`config.mk`:
```
export PLATFORM = asap7
export DESIGN_NAME = register_file_flat
export DESIGN_NICKNAME = d
export VERILOG_FILES = /design/src/rtl/register_file_if.sv /design/src/rtl/register_file.sv /design/src/flat_wrapper.sv
export SDC_FILE = /design/constraint.sdc
export NUM_CORES = 2
export LEC_CHECK = 0
export BUFFER_PORTS_ARGS = -buffer_cell BUFx4_ASAP7_75t_R
export CAP_MARGIN = 10
export CORE_UTILIZATION = 58
export CORNER = TC
export CTS_CLUSTER_DIAMETER = 30
export DETAILED_ROUTE_END_ITERATION = 8
export PLACE_DENSITY_LB_ADDON = 0.08
export SYNTH_ARGS = -nofsm -noshare
export SYNTH_HDL_FRONTEND = slang
export SYNTH_SLANG_ARGS = --single-unit
```
`constraint.sdc`:
```
# times in ps, capacitances in fF
create_clock -name clk -period 1820 [get_ports clk]
set_clock_uncertainty 10 [all_clocks]
set_input_delay 182 -clock clk [delete_from_list [all_inputs] [get_ports clk]]
set_output_delay 182 -clock clk [all_outputs]
set_load 3 [all_outputs]
```
`src/rtl/register_file_if.sv`:
```
// Register file access bus: two read ports, one debug read port, one write port
// and the committed-write counter. clk and reset stay outside as plain ports.
interface register_file_if #(
   parameter int DATA_WIDTH = 32,
   parameter int ADDR_WIDTH = 5
);
   logic [ADDR_WIDTH-1:0] read_reg1;
   logic [ADDR_WIDTH-1:0] read_reg2;
   logic [ADDR_WIDTH-1:0] write_reg;
   logic [DATA_WIDTH-1:0] write_data;
   logic                  reg_write;
   logic [ADDR_WIDTH-1:0] debug_reg;
   logic [DATA_WIDTH-1:0] read_data1;
   logic [DATA_WIDTH-1:0] read_data2;
   logic [DATA_WIDTH-1:0] debug_data;
   logic [15:0]           write_count;

   modport master (
      output read_reg1, read_reg2, write_reg, write_data, reg_write, debug_reg,
      input  read_data1, read_data2, debug_data, write_count
   );

   modport slave (
      input  read_reg1, read_reg2, write_reg, write_data, reg_write, debug_reg,
      output read_data1, read_data2, debug_data, write_count
   );
endinterface

```
`src/rtl/register_file.sv`:
```
// 2**ADDR_WIDTH x DATA_WIDTH register file, register 0 hardwired to zero.
// Define REGFILE_BYPASS_EN to forward same-cycle write data to read ports 1 and 2.
module register_file #(
   parameter int DATA_WIDTH = 32,
   parameter int ADDR_WIDTH = 5
) (
   input logic            clk,
   input logic            reset,
   register_file_if.slave bus
);
   localparam int NUM_REGS = 2 ** ADDR_WIDTH;

   logic [DATA_WIDTH-1:0] regs [NUM_REGS];
   logic [15:0]           write_count;
   logic                  commit;

   assign commit = bus.reg_write && (bus.write_reg != '0) && !reset;

   // NOTE: every entry has an asynchronous clear, so the array becomes flops rather
   // than an inferred RAM; the contents must vanish the instant reset rises.
   always_ff @(posedge clk or posedge reset) begin
      if (reset) begin
         for (int i = 0; i < NUM_REGS; i++) regs[i] <= '0;
         write_count <= '0;
      end else if (commit) begin
         // NOTE: non-blocking, so reads in the write cycle still see the old contents.
         regs[bus.write_reg] <= bus.write_data;
         write_count         <= write_count + 16'd1;
      end
   end

   always_comb begin
      bus.read_data1 = (bus.read_reg1 == '0) ? '0 : regs[bus.read_reg1];
      bus.read_data2 = (bus.read_reg2 == '0) ? '0 : regs[bus.read_reg2];
`ifdef REGFILE_BYPASS_EN
      if (commit && (bus.read_reg1 == bus.write_reg)) bus.read_data1 = bus.write_data;
      if (commit && (bus.read_reg2 == bus.write_reg)) bus.read_data2 = bus.write_data;
`endif
   end

   // The debug port always shows stored contents, even with forwarding enabled.
   assign bus.debug_data  = (bus.debug_reg == '0) ? '0 : regs[bus.debug_reg];
   assign bus.write_count = write_count;
endmodule

```
`src/flat_wrapper.sv`:
```
// flat-port wrapper written by rule: the top's interface ports become plain ports
module register_file_flat 
#(
   parameter int DATA_WIDTH = 32,
   parameter int ADDR_WIDTH = 5
)
  (clk, reset, bus_read_reg1, bus_read_reg2, bus_write_reg, bus_write_data, bus_reg_write, bus_debug_reg, bus_read_data1, bus_read_data2, bus_debug_data, bus_write_count);
  register_file_if #(.DATA_WIDTH(DATA_WIDTH), .ADDR_WIDTH(ADDR_WIDTH)) bus_i ();
  input logic clk;
  input logic reset;
  input wire logic [$bits(bus_i.read_reg1)-1:0] bus_read_reg1;
  input wire logic [$bits(bus_i.read_reg2)-1:0] bus_read_reg2;
  input wire logic [$bits(bus_i.write_reg)-1:0] bus_write_reg;
  input wire logic [$bits(bus_i.write_data)-1:0] bus_write_data;
  input wire logic [$bits(bus_i.reg_write)-1:0] bus_reg_write;
  input wire logic [$bits(bus_i.debug_reg)-1:0] bus_debug_reg;
  output wire logic [$bits(bus_i.read_data1)-1:0] bus_read_data1;
  output wire logic [$bits(bus_i.read_data2)-1:0] bus_read_data2;
  output wire logic [$bits(bus_i.debug_data)-1:0] bus_debug_data;
  output wire logic [$bits(bus_i.write_count)-1:0] bus_write_count;
  assign bus_i.read_reg1 = bus_read_reg1;
  assign bus_i.read_reg2 = bus_read_reg2;
  assign bus_i.write_reg = bus_write_reg;
  assign bus_i.write_data = bus_write_data;
  assign bus_i.reg_write = bus_reg_write;
  assign bus_i.debug_reg = bus_debug_reg;
  assign bus_read_data1 = bus_i.read_data1;
  assign bus_read_data2 = bus_i.read_data2;
  assign bus_debug_data = bus_i.debug_data;
  assign bus_write_count = bus_i.write_count;
  register_file #(.DATA_WIDTH(DATA_WIDTH), .ADDR_WIDTH(ADDR_WIDTH)) u_core (.clk(clk), .reset(reset), .bus(bus_i));
endmodule
```
==> out/results.ini <==
[grt]
grt_pass1_wl_um = 53200
gr-usage-all-layers = 0.213
grt_pass1_vias = 75969
grt-ovfl-total = 0
grt_max_degree = 141

[clock_tree]
clk_latency_ps = 107
clkSinkCount = 1008
cts_resized = 0
cts_root_buf = BUFx16f
cts_hold_buf = 0
h-tree-depth = 2
numCtsBuffers = 59
cts_setup_buffers = 0
clk_pin_slew_worst_paths_ps = 16
cts_tree = built
clk_path_buf_depth = 3

[placement]
dpl_cell_area_mm2 = 0.00113
gp_congestion = 0.612
post-dp-hpwl_um = 21900
dp_cells = 9336
numPortBuffers = 166

[worst_setup_path]
r2r_end = u_core.bus.write_count[15]
r2r-start = u_core.bus.write_count[8]
crit_buf_inv = 5
endpoint_kind = output pin
cp.required_ps = 1628
arrival_ps = 764
cp_max_fo = 104
r2r_cells = 5
slowest_delay_ps = 84
cp_slowest_cell = BUFx3
path_class = input pin to output pin
startpoint_type = input pin
rrSetupSlack_ps = 1510
path_cells = BUFx12 -> BUFx6f -> BUFx3 -> BUFx3 -> NAND2x1 -> OA211x2 -> OA21x2 -> OR4x1 -> AO31x2 -> BUFx4
cp_common_cell = BUFx3
cp_top_family = buffers and inverters

[power]
ir_drop_mv = 1.75
seq_power_share = 0.380
switching_power_uw = 705
clkPwrFrac = 0.296
power_density_mw_per_mm2 = 1850
combPwrFrac = 0.324
p_leak_nw = 864
internal-power_mw = 1.45
swShare = 0.327

[yosys]
ys_seq_area_frac = 0.344
synth_area_mm2 = 0.00111
syn_area_per_cell_um2 = 0.130
yosysUniqueCellTypes = 37
ys_warn_count = 1
synthCells = 8542
synth-seq-cells = 1008

[final_layout]
final_util = 0.612
fin_nets = 9054
finalNonFillerCells = 9451
area_delta_synth_final_pct = 4.77
drive_above_1_share = 0.351
multi_input_area_um2 = 633
fillers = 10227
fin_area_mm2 = 0.00116
final_cell_mix = NAND2x1, OA21x2, OA211x2
register_area_um2 = 382
layout_commonest_cell = NAND2x1
diodes = 0

[sta]
finalCritPeriodShare = 0.526
slew_headroom = -0.196
finalSetupTns_ps = 0
period_minus_slack_ps = 956
fmax_ghz = 1.05
slew_viol_final = 152
finalSetupViolCount = 0
grt_setup_unrepaired = false
hold_viol = 0
tightest_slew_ps = 383

[die]
ioPinCount = 167
start_util = 0.584
core_mm2 = 0.00190
dieWidth_um = 45.7
die_area_mm2 = 0.00209
die_y_um = 45.7
rows = 161

[routing]
firstDrtPassIters = 7
via_per_inst = 9.91
wl_per_cell_um = 4.12
drt_drc_violations_left = 0
first_iter_violations = 3178
finalWirelength_um = 38900
num_vias = 93678
ant_nets = 0

[outcome]
violations = slew limit
status = complete, but fails checks

[min_path]
min_path_type = flip-flop to flip-flop
hold_depth = 2
worstHoldStart = u_core.bus.write_count[15]
hold_path_end = u_core.bus.write_count[15]

[flow_run]
cap_violations = 0

-- cell type report --
type | count | share of cell area
Inverter | 532 | 0.0205
Tap cell | 403 | 0.0101
Sequential cell | 1008 | 0.329
Multi-Input combinational cell | 6066 | 0.544
Clock buffer | 96 | 0.0270
Timing Repair Buffer | 324 | 0.0305
Tie cell | 1008 | 0.0379
Clock inverter | 14 | 0.00103
-- state kept, by name (all words and copies together) (netlist names) --
| name | count |
|---|---|
| u_core.bus.write_count | 16 |
| u_core.regs | 992 |
-- cell usage after synthesis --
cell	count	area share
NAND2x1	1941	0.15
OA21x2	1177	0.11
OA211x2	1169	0.12
DFFASRHQNx1	1008	0.34
BUFx2	773	0.051
INVx1	530	0.021
AO21x1	471	0.037
AND2x2	205	0.016
OR3x1	171	0.013
OAI21x1	149	0.016
BUFx3	144	0.011
OR4x1	131	0.012
AOI211x1	127	0.020
AND3x1	109	0.0086
AOI221x1	99	0.018
AO221x1	67	0.0088
AO31x2	64	0.013
NOR2x1	51	0.0040
OR2x2	47	0.0037
OA221x2	21	0.0044
OA31x2	21	0.0041
AO33x2	11	0.0014
AOI22x1	11	0.0014
BUFx6f	10	0.0013
XNOR2x2	10	0.0014
BUFx4f	6	0.00063
OR5x1	5	0.00053
AND5x1	3	0.00032
AND5x2	2	0.00053
INVx2	2	0.00011
BUFx12f	1	0.00024
BUFx4	1	0.000092
NAND2x2	1	0.00013
NAND3x1	1	0.00014
NOR3x1	1	0.00014
TIEHIx1	1	0.000039
XNOR2x1	1	0.00016
-- tightest hold or removal path, stage by stage, from the launching register on --
cell         delay, ps
DFFASRHQNx1         54
INVx1               16
XNOR2x1             10
-- power groups by stage --
stage,combinational [mW],sequential [mW],clock [mW]
after floorplan,0.591,0.832,0
after detailed placement,0.680,0.831,0
final,0.698,0.820,0.638
after global routing,0.719,0.826,0.653
after global placement,0.675,0.830,0
after CTS,0.683,0.819,0.633
-- kinds of logic after synthesis --
family	share of synthesized area
buf+inv	0.0854
other cells	0.0000394
flops	0.344
compound gates	0.356
xor+xnor	0.00160
simple gates	0.213
-- how the worst max path moves through the flow --
stage                startpoint            endpoint  slack (ps)  cells after the start
3_3_place_gp   bus_read_reg2[0]  bus_read_data2[29]         923                     10
5_1_grt        bus_read_reg2[0]  bus_read_data2[29]         883                     10
6_report       bus_read_reg2[0]  bus_read_data2[29]         864                     10
2_1_floorplan             reset     u_core.regs[12]         328                      6
4_1_cts        bus_read_reg2[1]   bus_read_data2[7]         922                      8
3_5_place_dp   bus_read_reg2[1]   bus_read_data2[7]         918                      8
-- per-layer routing --
layer  wire, µm  track usage  vias to the layer above
M1            -            -                    29870
M2        11100        0.478                    52260
M3        18200        0.423                    10495
M4         8070        0.105                     1010
M5         1420       0.0466                       43
M6           58      0.00128                        0
M7            0            0                        -
-- through the flow --
stage	total power, mW	hold WS [ps]	setup WS (ps)
after global routing	2.20	58.4	883
after floorplan	1.42	58.7	328
after detailed placement	1.51	56.5	918
after global placement	1.51	56.1	923
final	2.16	55.4	864
after CTS	2.13	56.4	922
Note: power is estimated with default switching activity, not from simulation.
